--- src/rtl/enemy_march_ctrl.sv ---
// Invader formation march sequencer: counts frame ticks, steps the formation left/right,
// drops it one row at each screen edge and flags landing. Optional macro: MARCH_SPEEDUP_EN.
module enemy_march_ctrl #(
    parameter int X_MIN       = 16,
    parameter int X_MAX       = 496,
    parameter int STEP_X      = 8,
    parameter int STEP_Y      = 16,
    parameter int Y_START     = 64,
    parameter int Y_LIMIT     = 400,
    parameter int PERIOD_INIT = 32,
    parameter int PERIOD_MIN  = 2
) (
    input  logic        clk,
    input  logic        reset,
    input  logic        frame_tick,
    input  logic        start,
    input  logic        pause,
    input  logic [5:0]  alive_cnt,
    output logic [10:0] pos_x,
    output logic [10:0] pos_y,
    output logic        dir,
    output logic        step_pulse,
    output logic        landed
);

    localparam logic [1:0] S_IDLE   = 2'd0;
    localparam logic [1:0] S_WAIT   = 2'd1;
    localparam logic [1:0] S_STEP   = 2'd2;
    localparam logic [1:0] S_LANDED = 2'd3;

    localparam logic [11:0] XMIN12 = 12'(X_MIN);
    localparam logic [11:0] XMAX12 = 12'(X_MAX);
    localparam logic [11:0] SX12   = 12'(STEP_X);
    localparam logic [11:0] SY12   = 12'(STEP_Y);
    localparam logic [11:0] YLIM12 = 12'(Y_LIMIT);
    localparam logic [10:0] XMIN11 = 11'(X_MIN);
    localparam logic [10:0] YST11  = 11'(Y_START);
    localparam logic [10:0] SX11   = 11'(STEP_X);
    localparam logic [5:0]  PINIT6 = 6'(PERIOD_INIT);

    logic [1:0]  state_q, state_d;
    logic        ftick_d_q;
    logic        tick_q, tick_d;
    logic [5:0]  frame_cnt_q, frame_cnt_d;
    logic [5:0]  period_q, period_d;
    logic [10:0] pos_x_q, pos_x_d;
    logic [10:0] pos_y_q, pos_y_d;
    logic        dir_q, dir_d;
    logic        step_q, step_d;
    logic        landed_q, landed_d;
    logic [5:0]  period_now;
    logic [11:0] px12, new_y12;
    logic        at_edge;

`ifdef MARCH_SPEEDUP_EN
    localparam logic [5:0] PMIN6 = 6'(PERIOD_MIN);
    // Fewer survivors -> shorter period, clamped to [PERIOD_MIN, PERIOD_INIT].
    always_comb begin
        period_now = (alive_cnt < PINIT6) ? alive_cnt : PINIT6;
        if (period_now < PMIN6) period_now = PMIN6;
    end
`else
    logic alive_unused;
    assign alive_unused = ^alive_cnt;
    assign period_now   = PINIT6;
`endif

    assign tick_d  = frame_tick & ~ftick_d_q;
    assign px12    = {1'b0, pos_x_q};
    assign new_y12 = {1'b0, pos_y_q} + SY12;
    assign at_edge = dir_q ? (px12 + SX12 > XMAX12) : (px12 < XMIN12 + SX12);

    always_comb begin
        state_d     = state_q;
        frame_cnt_d = frame_cnt_q;
        period_d    = period_q;
        pos_x_d     = pos_x_q;
        pos_y_d     = pos_y_q;
        dir_d       = dir_q;
        landed_d    = landed_q;
        step_d      = 1'b0;
        if (start) begin
            // Restart wins over any tick or step landing in the same cycle.
            state_d     = S_WAIT;
            frame_cnt_d = 6'd0;
            period_d    = period_now;
            pos_x_d     = XMIN11;
            pos_y_d     = YST11;
            dir_d       = 1'b1;
            landed_d    = 1'b0;
        end else begin
            case (state_q)
                S_WAIT: begin
                    if (tick_q && !pause) begin
                        if (frame_cnt_q == period_q - 6'd1) begin
                            frame_cnt_d = 6'd0;
                            period_d    = period_now;
                            state_d     = S_STEP;
                        end else begin
                            frame_cnt_d = frame_cnt_q + 6'd1;
                        end
                    end
                end
                S_STEP: begin
                    step_d  = 1'b1;
                    state_d = S_WAIT;
                    if (at_edge) begin
                        pos_y_d = new_y12[10:0];
                        dir_d   = ~dir_q;
                        if (new_y12 >= YLIM12) begin
                            landed_d = 1'b1;
                            state_d  = S_LANDED;
                        end
                    end else begin
                        pos_x_d = dir_q ? pos_x_q + SX11 : pos_x_q - SX11;
                    end
                end
                default: ;
            endcase
        end
    end

    always_ff @(posedge clk or negedge reset) begin
        if (!reset) begin
            state_q     <= S_IDLE;
            ftick_d_q   <= 1'b0;
            tick_q      <= 1'b0;
            frame_cnt_q <= 6'd0;
            period_q    <= PINIT6;
            pos_x_q     <= XMIN11;
            pos_y_q     <= YST11;
            dir_q       <= 1'b1;
            step_q      <= 1'b0;
            landed_q    <= 1'b0;
        end else begin
            state_q     <= state_d;
            ftick_d_q   <= frame_tick;
            tick_q      <= tick_d;
            frame_cnt_q <= frame_cnt_d;
            period_q    <= period_d;
            pos_x_q     <= pos_x_d;
            pos_y_q     <= pos_y_d;
            dir_q       <= dir_d;
            step_q      <= step_d;
            landed_q    <= landed_d;
        end
    end

    assign pos_x      = pos_x_q;
    assign pos_y      = pos_y_q;
    assign dir        = dir_q;
    assign step_pulse = step_q;
    assign landed     = landed_q;

endmodule

--- config.mk ---
export PLATFORM = asap7
export DESIGN_NAME = enemy_march_ctrl
export DESIGN_NICKNAME = d
export VERILOG_FILES = /design/src/rtl/enemy_march_ctrl.sv
export SDC_FILE = /design/constraint.sdc
export NUM_CORES = 1
export LEC_CHECK = 0
export BUFFER_PORTS_ARGS = -buffer_cell BUFx4_ASAP7_75t_R
export CAP_MARGIN = 20
export CELL_PAD_IN_SITES_DETAIL_PLACEMENT = 2
export CELL_PAD_IN_SITES_GLOBAL_PLACEMENT = 2
export CORE_MARGIN = 1.2
export CORE_UTILIZATION = 39
export CORNER = BC
export DETAILED_ROUTE_END_ITERATION = 7
export PLACE_DENSITY = 0.91
export SLEW_MARGIN = 20
export SYNTH_ARGS = -nofsm -noshare
export SYNTH_HDL_FRONTEND = slang
export SYNTH_SLANG_ARGS = --single-unit
export TNS_END_PERCENT = 30
--- constraint.sdc ---
# times in ps, capacitances in fF
create_clock -name clk -period 390 [get_ports clk]
set_clock_uncertainty 10 [all_clocks]
set_input_delay 19.5 -clock clk [delete_from_list [all_inputs] [get_ports clk]]
set_output_delay 19.5 -clock clk [all_outputs]
set_load 5 [all_outputs]
==> results of run 1 <==
synth_stat cells, types with 2 or more instances:
cell type	number	area, um^2
XNOR2x1	3	0.525
OAI21x1	7	0.816
BUFx2	11	0.802
OR4x1	6	0.612
AOI21x1	3	0.350
AND4x2	2	0.233
INVx1	21	0.919
AND4x1	2	0.204
NOR2x1	4	0.350
OR5x1	3	0.350
BUFx3	2	0.175
NAND2x1	8	0.700
OR3x2	2	0.204
BUFx6f	2	0.292
OA211x2	4	0.467
OR2x2	7	0.612
AND3x2	3	0.306
NAND3x1	2	0.321
OR3x1	8	0.700
AO21x1	7	0.612
OA21x2	2	0.204
DFFASRHQNx1	28	10.6
XNOR2x2	6	0.962
AO221x1	2	0.292
AND2x2	11	0.962
AND3x1	9	0.787
critical path: stages (launching register included):
cell	delay, ps
DFFASRHQNx1	79
FAx1	51
AND4x1	32
NAND3x1	9
AO221x1	26
XNOR2x2	22
AND2x2	14
logic make-up after synthesis:
group / share of synthesized area, %
simple gates: 27.3
buf+inv: 9.61
flops: 43.2
compound gates: 12.0
xor+xnor: 6.70
other cells: 0.356
fa+ha+maj: 0.830
path summary, 6_finish.rpt:
kind	endpoint	slack, ps	depth (start not counted)
min	pos_y[7]	4	3
max reg2reg	pos_x[9]	136	6
max	pos_x[9]	136	6
max in group asynchronous	pos_x[4]	318	3
min reg2reg	landed	30	1
min in group clk	ftick_d_q	7	4
power groups by stage:
stage,logic [W],clock network [W],registers (W)
after floorplan,0.0000104,0,0.0000677
after global placement,0.0000125,0,0.0000677
after detailed placement,0.0000125,0,0.0000677
after CTS,0.0000145,0.0000482,0.0000656
after global routing,0.0000157,0.0000507,0.0000657
final,0.0000147,0.0000474,0.0000656
routing by layer:
metal	up-vias	wire [um]	GRT usage (%)
M5	0	16	1.85
M4	22	23	0.893
M6	0	0	0
M7	-	0	0
M2	992	191	12.5
M3	75	283	13.6
M1	640	-	-
sequential cells by signal, indices dropped and copies added (netlist names):
register	cells
landed	1
step_pulse	1
pos_y	7
ftick_d_q	1
tick_q	1
pos_x	8
state_q	2
dir	1
frame_cnt_q	6
per-stage QoR:
stage | power [W] | cells | util (%)
finish | 0.000128 | 283 | 49.4
global route | 0.000132 | 283 | 49.4
CTS | 0.000128 | 283 | 49.4
detailed placement | 0.0000803 | 270 | 47.8
global placement | 0.0000802 | 270 | 47.8
floorplan | 0.0000781 | 208 | -
area by class of cell:
class                      count  area, um^2  share of cell area [%]
clock buffer                   3       0.219                   0.742
clock inverter                 1      0.0729                   0.247
tap                           56        1.63                    5.54
tie                           35        1.53                    5.20
multi-input combinational    107        11.5                    39.1
inverter                      22       0.977                    3.32
sequential                    28        10.6                    36.0
timing repair buffer          31        2.90                    9.85
==> metrics.cfg, run 1 <==
[floorplan]
die-area_um2=107
boundaryPins=36
initial_core_util_pct=41.2
die_y_um=10.3
die_w_um=10.3
rows=28
core_um2=59.6

[timing]
slew_headroom_pct=64.9
hold_violations=0
whs_ps=4.47
setup_viol=0
fmax_ghz=3.93
worstMarginPinSlew_ps=112
tns_ps=0
final_max_slew_viol_count=0
fin_ws_ps=136
fin_crit_sh_pct=65.2
finalCriticalPeriod_ps=254
rsz0062_at_grt=false

[cells_and_area]
nFillCells=395
drive_gt1_share_pct=33.5
mostFrequentLayoutCells=DFFASRHQNx1 (28), TIEHIx1 (28), BUFx4 (22), INVx1 (21), BUFx2 (12)
insertedDiodeCount=0
nets=240
area_growth_pct=19.9
finish.instance_area_um2=29.5

[run]
cap_violations=0

[critical_path]
startpoint_type=flop
critical_path_required_ps=410
startpoint=dir
path_max_fanout=10
end_kind=flop
arrival_ps=274
criticalPathCategory=flop to flop
worstReg2RegStart=dir

[placement]
port_buffers=22
hpwl_um=367
routabilityCongestion=0.547
pre_cts_slack_ps=142
place_area_um2=28.5

[clock_network]
clkTransAtPathRegs_ps=38
worstSkewPairLatency_ps=40
cts_tree=built
ctsHoldBuffers=9
cts_resized=0
clock_path_buffers=2
cts_root_buffer=BUFx2
cts_setup_buffers=0
cts_made_buffers=3
cts_sinks=28
h-tree-depth=1

[drt]
vias_per_cell=6.11
first_pass_iters=4
num_vias=1729
drt_iter0_drc=31
postRouteAntennaNets=0
wl_per_cell_um=1.82
drcViolationCount=0
wirelength_um=514

[power_and_ir_drop]
power_density_mw_per_mm2=4340
p_leak_nw=15.2
pwr-share-seq_pct=51.3
pwr-share-comb_pct=11.5
clkPwrFrac_pct=37.1
ir_drop_v=0.00158
swShare_pct=36.4
switchingPower_w=0.0000465
intPower_w=0.0000813

[yosys]
synth-main-ff-cell=DFFASRHQNx1
async_flop_share_pct=100
syn_inst=175
synth_cell_type_count=36
seq_area_frac_synth_pct=43.2
syn_area_um2=24.6
avgSynthCellArea_um2=0.140
ys_ff_latch=28
yosys_warnings=1

[global_routing]
grtUsageTotal_pct=6.00
grt_pass1_vias=1715
overflow=0
grt_max_degree=29
grt_pass1_wl_um=853

[min_path]
hp-class=input port to async pin

[status]
status=completed

Power figures use the tool's default switching activity.
==> run 2, diff against run 1 <==
- ABC_AREA: unset -> 1
- CORE_UTILIZATION: 39 -> 34
- PLACE_DENSITY: 0.91 -> 0.84
- clock period: 390 -> 220 ps (I/O delays scaled with it)
==> run 2 against run 1 <==
  * Power rose by 100%
  * Routed wire length increased by 21%
  * Combinational power rose to 2.5 times the previous value
  * First-iteration DRC count is 3.2% higher
  * Global-route usage is 0.31 points lower
  * Largest cell class unchanged
==> metrics.cfg, run 2 <==
[status]
status=completed  ; unchanged

[drt]
wl_m4_um=21  ; was 23 um
drt_iter0_drc=32  ; was 31
first_pass_iters=2  ; was 4
vias_per_cell=5.47  ; was 6.11
postRouteAntennaNets=0  ; unchanged
num_vias=2040  ; was 1729
wirelength_um=620  ; was 514 um
wl_per_cell_um=1.66  ; was 1.82 um
top_layer=M5  ; unchanged
wl_m2_um=225  ; was 191 um
wl_m3_um=354  ; was 283 um
drcViolationCount=0  ; unchanged

[critical_path]
path_max_fanout=6  ; was 10
startpoint_type=flop  ; unchanged
criticalPathCategory=flop to flop  ; unchanged
end_kind=flop  ; unchanged
critical_path_required_ps=234  ; was 410 ps
slowest_delay_ps=55  ; was 79 ps
critPathBufInv=2  ; was 0
path_cells=BUFx6f > BUFx6f > XOR2x2 > NOR2x2 > NAND2x1 > OAI21x1 > AND2x2 > OAI21x1  ; was FAx1 > AND4x1 > NAND3x1 > AO221x1 > XNOR2x2 > AND2x2
path_delay_family=flip-flops  ; unchanged
arrival_ps=227  ; was 274 ps
slowest_stage=DFFASRHQNx1  ; unchanged

[global_routing]
grtUsageTotal_pct=5.69  ; was 6.00%
grt_pass1_vias=2153  ; was 1715
grt_pass1_wl_mm=1.02  ; was 853 um
grt_max_degree=29  ; unchanged
overflow=0  ; unchanged

[yosys]
synth-main-ff-cell=DFFASRHQNx1  ; unchanged
synthTopCellsByArea=DFFASRHQNx1 (35%), NAND2x1 (10%), OAI21x1 (8.0%)  ; was DFFASRHQNx1 (43%), AND2x2 (3.9%), XNOR2x2 (3.9%)
avgSynthCellArea_um2=0.130  ; was 0.140 um^2
synth_common_cells=INVx1 (39), NAND2x1 (36), DFFASRHQNx1 (28), NOR2x1 (22), OAI21x1 (21)  ; was DFFASRHQNx1 (28), INVx1 (21), AND2x2 (11), BUFx2 (11), AND3x1 (9)
syn_area_um2=30.5  ; was 24.6 um^2
synth_cell_type_count=30  ; was 36
syn_inst=235  ; was 175
async_flop_share_pct=100  ; unchanged
ys_ff_latch=28  ; unchanged
synth_top_area_share_pct=34.8  ; was 43.2%
yosys.area.top_type=DFFASRHQNx1  ; unchanged
yosys_warnings=1  ; unchanged
seq_area_frac_synth_pct=34.8  ; was 43.2%
yosysMostFrequentCell=INVx1  ; was DFFASRHQNx1

[timing]
fmax_ghz=4.69  ; was 3.93 GHz
hold_violations=0  ; unchanged
finalCriticalPeriod_ps=213  ; was 254 ps
final_max_slew_viol_count=0  ; unchanged
setup_viol=0  ; unchanged
whs_ps=7.95  ; was 4.47 ps
fin_crit_sh_pct=96.9  ; was 65.2%
worstMarginPinSlew_ps=99.1  ; was 112 ps
slew_headroom_pct=69.0  ; was 64.9%

[min_path]
hp-class=input port to async pin  ; unchanged

[cells_and_area]
insertedDiodeCount=0  ; unchanged
mostFrequentLayoutCells=INVx1 (39), NAND2x1 (36), DFFASRHQNx1 (28), TIEHIx1 (28)  ; was DFFASRHQNx1 (28), TIEHIx1 (28), BUFx4 (22), INVx1 (21), BUFx2 (12)
largest_reg_flops=8  ; unchanged
area_growth_pct=22.3  ; was 19.9%
drive_gt1_share_pct=28.5  ; was 33.5%
nets=318  ; was 240
nFillCells=585  ; was 395
final_common_cell=INVx1

[floorplan]
rows=34  ; was 28
boundaryPins=36  ; unchanged
die-area_um2=141  ; was 107 um^2
die_w_um=11.9  ; was 10.3 um
core_um2=86.3  ; was 59.6 um^2
die_y_um=11.9  ; was 10.3 um
initial_core_util_pct=35.3  ; was 41.2%

[clock_network]
clock_path_buffers=2  ; unchanged
cts_root_buffer=BUFx2  ; unchanged
cts_made_buffers=3  ; unchanged
cts_tree=built  ; unchanged
h-tree-depth=1  ; unchanged
cts_sinks=28  ; unchanged
worstSkewPairLatency_ps=41  ; was 40 ps
cts_resized=0  ; unchanged
clkTransAtPathRegs_ps=39  ; was 38 ps

[placement]
port_buffers=22  ; unchanged
routabilityCongestion=0.517  ; was 0.547
hpwl_um=486  ; was 367 um

[power_and_ir_drop]
ir_drop_v=0.00274  ; was 0.00158 V
power_w=0.000256  ; was 0.000128 W
power_density_mw_per_mm2=6860  ; was 4340 mW/mm^2
p_leak_nw=21.1  ; was 15.2 nW

[run]
cap_violations=0  ; unchanged

-- run 2: cell families after synthesis --
family                   count (synthesis)  share of synthesized area (%)
adder cells (fa/ha/maj)                  1                          0.670
flip-flops                              28                           34.8
AND/OR/NAND/NOR                         87                           28.5
other                                    2                          0.287
AO/OA/AOI/OAI                           45                           16.8
XOR/XNOR                                14                           7.37
buffers and inverters                   58                           11.5
-- run 2: per-stage QoR --
step	instance area, um^2	setup TNS [ps]	setup slack, ps	util [%]	instances
6_report	37.3	0	6.91	43.2	373
5_1_grt	37.3	-0.138	-0.138	43.2	373
4_1_cts	36.8	0	3.29	42.7	368
3_5_place_dp	35.7	0	7.21	41.4	354
3_3_place_gp	35.7	0	13.3	41.4	354
2_1_floorplan	31.9	0	14.6	-	268
-- run 2: timing repair --
| item | in CTS | in global routing |
|---|---|---|
| hold buffers | 10 | 1 |
| setup buffers | 0 | 4 |
| hold endpoints to repair | 39 | 3 |
| setup endpoints to repair | 0 | 7 |
-- run 2: tightest hold or removal path: stages --
cell	delay (ps)
BUFx2	10
BUFx2	11
BUFx4	16
BUFx2	43
-- run 2: layer usage --
metal / vias up / GRT usage [%]
M1: 813 / -
M2: 1154 / 11.0
M3: 49 / 13.6
M4: 24 / 1.27
M5: 0 / 1.29
M6: 0 / 0
M7: - / 0
-- run 2: final timing paths --
kind | start | endpoint | slack [ps] | cells past startpoint
worst max-delay path | dir | pos_x[9] | 7 | 8
worst min-delay path | reset | frame_cnt_q[4] | 8 | 4
worst max register to register | dir | pos_x[9] | 7 | 8
worst min register to register | pos_y[6] | pos_y[6] | 30 | 1
max in group asynchronous | reset | pos_x[4] | 142 | 4
min in group clk | pause | frame_cnt_q[0] | 8 | 5
-- run 2: cell type report --
| type | count | area [um^2] | area share [%] |
|---|---|---|---|
| repair buffers | 48 | 4.48 | 12.0 |
| well taps | 68 | 1.98 | 5.32 |
| inverters | 43 | 2.00 | 5.36 |
| multi-input cells | 147 | 16.3 | 43.6 |
| tie cells | 35 | 1.53 | 4.11 |
| flip-flops and latches | 28 | 10.6 | 28.5 |
| clock buffers | 4 | 0.394 | 1.06 |
-- run 2: power by group --
part	total, W	leakage, nW	switching, W	internal (W)
logic	0.0000369	17.9	0.0000267	0.0000102
registers	0.000117	2.93	0.00000119	0.000116
clock network	0.000101	0.283	0.0000619	0.0000395
total	0.000256	21.1	0.0000898	0.000166
==> run 3, diff against run 2 <==
- CORE_UTILIZATION: 34 -> 37
- PLACE_DENSITY: 0.84 -> 0.87
- clock period: 220 -> 230 ps (I/O delays scaled with it)
==> run 3 against run 2 <==
  * Final area shrank 2.9%
  * Clock-buffer cell count down 1
  * Via count fell by 2.7%
  * Die area is 6.5% lower
  * Cell count fell by 3.2%
  * Flip-flop and latch count stayed put
  * Sequential power is 4% lower
  * Routed wire length down 2.1%
  * First-iteration DRC count unchanged
  * Sequential share of layout area is 0.86 points higher
  * Critical endpoint is now pos_y[9]
==> metrics.cfg, run 3 (synthesized netlist as in run 2, its figures left out) <==
[drt]
postRouteAntennaNets=0  ; unchanged
wl_per_cell_um=1.68  ; was 1.66 um
drt_iter0_drc=32  ; unchanged
wl_m4_um=23  ; was 21 um
drcViolationCount=0  ; unchanged
wl_m3_um=338  ; was 354 um
vias_per_cell=5.50  ; was 5.47
wl_m2_um=230  ; was 225 um
wirelength_um=607  ; was 620 um
first_pass_iters=4  ; was 2
num_vias=1984  ; was 2040

[critical_path]
arrival_ps=239  ; was 227 ps
reg2regPathDepth=8  ; unchanged
path_max_fanout=11  ; was 6
worstReg2RegStart=dir  ; unchanged
criticalPathCategory=flop to flop  ; unchanged
end_kind=flop  ; unchanged
r2r_end=pos_y[9]  ; was pos_x[9]
path_cells=BUFx6f > INVx4 > NAND3x1 > AOI21x1 > NOR2x2 > AOI21x1 > NAND2x1 > NAND2x1  ; was BUFx6f > BUFx6f > XOR2x2 > NOR2x2 > NAND2x1 > OAI21x1 > AND2x2 > OAI21x1
path_delay_family=flip-flops  ; unchanged
slowest_stage=DFFASRHQNx1  ; unchanged
slowest_delay_ps=57  ; was 55 ps
ff2ff_setup_slack_ps=8  ; was 7 ps
critPathBufInv=2  ; unchanged
critical_path_required_ps=247  ; was 234 ps
startpoint=dir  ; unchanged
worst-path-stages=8  ; unchanged
startpoint_type=flop  ; unchanged

[timing]
rsz0062_at_grt=false
hold_violations=0  ; unchanged
slew_headroom_pct=68.3  ; was 69.0%
fin_crit_sh_pct=96.5  ; was 96.9%
final_max_slew_viol_count=0  ; unchanged
finalCriticalPeriod_ps=222  ; was 213 ps
whs_ps=10.7  ; was 7.95 ps
worstMarginPinSlew_ps=102  ; was 99.1 ps
tns_ps=0  ; unchanged
setup_viol=0  ; unchanged
fmax_ghz=4.51  ; was 4.69 GHz

[cells_and_area]
finish.cell_count_without_fillers=361  ; was 373
nFillCells=559  ; was 585
drive_gt1_share_pct=26.1  ; was 28.5%
largest_reg_flops=8  ; unchanged
final_common_cell=INVx1  ; unchanged
ff_latch_area_um2=10.6  ; unchanged
nets=308  ; was 318
multi_input_area_um2=16.3  ; unchanged
finish.instance_area_um2=36.2  ; was 37.3 um^2
mostFrequentLayoutCells=INVx1 (39), NAND2x1 (36), DFFASRHQNx1 (28), TIEHIx1 (28)  ; unchanged
insertedDiodeCount=0  ; unchanged
area_growth_pct=18.7  ; was 22.3%

[global_routing]
grt_pass1_vias=2202  ; was 2153
grt_pass1_wl_mm=1.03  ; was 1.02 mm
grtUsageTotal_pct=5.86  ; was 5.69%
overflow=0  ; unchanged
grt_max_degree=29  ; unchanged

[clock_network]
clkTransAtPathRegs_ps=38  ; was 39 ps
h-tree-depth=1  ; unchanged
cts_root_buffer=BUFx2  ; unchanged
clock_path_buffers=2  ; unchanged
cts_tree=built  ; unchanged
worstSkewPairLatency_ps=40  ; was 41 ps
cts_made_buffers=3  ; unchanged
cts_resized=0  ; unchanged
cts_sinks=28  ; unchanged

[floorplan]
die_w_um=11.5  ; was 11.9 um
core_um2=80.4  ; was 86.3 um^2
die-area_um2=132  ; was 141 um^2
boundaryPins=36  ; unchanged
initial_core_util_pct=37.9  ; was 35.3%
rows=33  ; was 34
die_y_um=11.5  ; was 11.9 um

[status]
status=completed  ; unchanged

[min_path]
hp-class=input port to async pin  ; unchanged

[placement]
port_buffers=22  ; unchanged
hpwl_um=453  ; was 486 um
routabilityCongestion=0.541  ; was 0.517
placed_cells=346  ; was 354
place_area_um2=35.1  ; was 35.7 um^2

[power_and_ir_drop]
p_leak_nw=19.5  ; was 21.1 nW
power_w=0.000229  ; was 0.000256 W
power_density_mw_per_mm2=6330  ; was 6860 mW/mm^2
ir_drop_v=0.00231  ; was 0.00274 V

[run]
cap_violations=0  ; unchanged

-- run 3: worst max path at each step --
stage	endpoint	slack, ps
floorplan	pos_x[4]	25
global placement	pos_x[4]	16
detailed placement	pos_x[4]	14
CTS	pos_y[9]	8
global route	pos_y[9]	0.2
finish	pos_y[9]	8
-- run 3: stage by stage --
| stage | setup WS (ps) | util, % |
|---|---|---|
| floorplan | 24.6 | - |
| global placement | 15.9 | 43.6 |
| detailed placement | 13.8 | 43.6 |
| CTS | 8.30 | 45.0 |
| global route | 0.202 | 45.0 |
| finish | 8.03 | 45.0 |
-- run 3: area by class of cell --
cell class,instances,share of cell area [%]
Inverter,43,5.52
Sequential cell,28,29.4
Timing Repair Buffer,38,9.80
Clock buffer,3,0.605
Multi-Input combinational cell,147,45.0
Clock inverter,1,0.202
Tap cell,66,5.32
Tie cell,35,4.23
-- run 3: power by group --
group	leakage (nW)	switching [W]	internal [W]
combinational	16.4	0.0000257	0.00000980
clock	0.179	0.0000604	0.0000208
sequential	2.93	0.00000111	0.000111
total	19.5	0.0000872	0.000142
-- run 3: timing repair --
| item | in CTS | in global routing |
|---|---|---|
| hold endpoints to repair | 39 | 0 |
| hold buffers | 11 | 0 |
| setup buffers | 0 | 0 |
-- run 3: routing by layer --
layer  up-vias  GRT usage [%]  part of all wire, %
M1         793              -                    -
M2        1120           12.0                   38
M3          53           13.6                   56
M4          18           1.29                  3.8
M5           0           1.11                  2.3
M6           0              0                    0
M7           -              0                    0
-- run 3: worst min-delay path: cells and delay by family --
family	cells	cell delay, ps
buf+inv	4	80
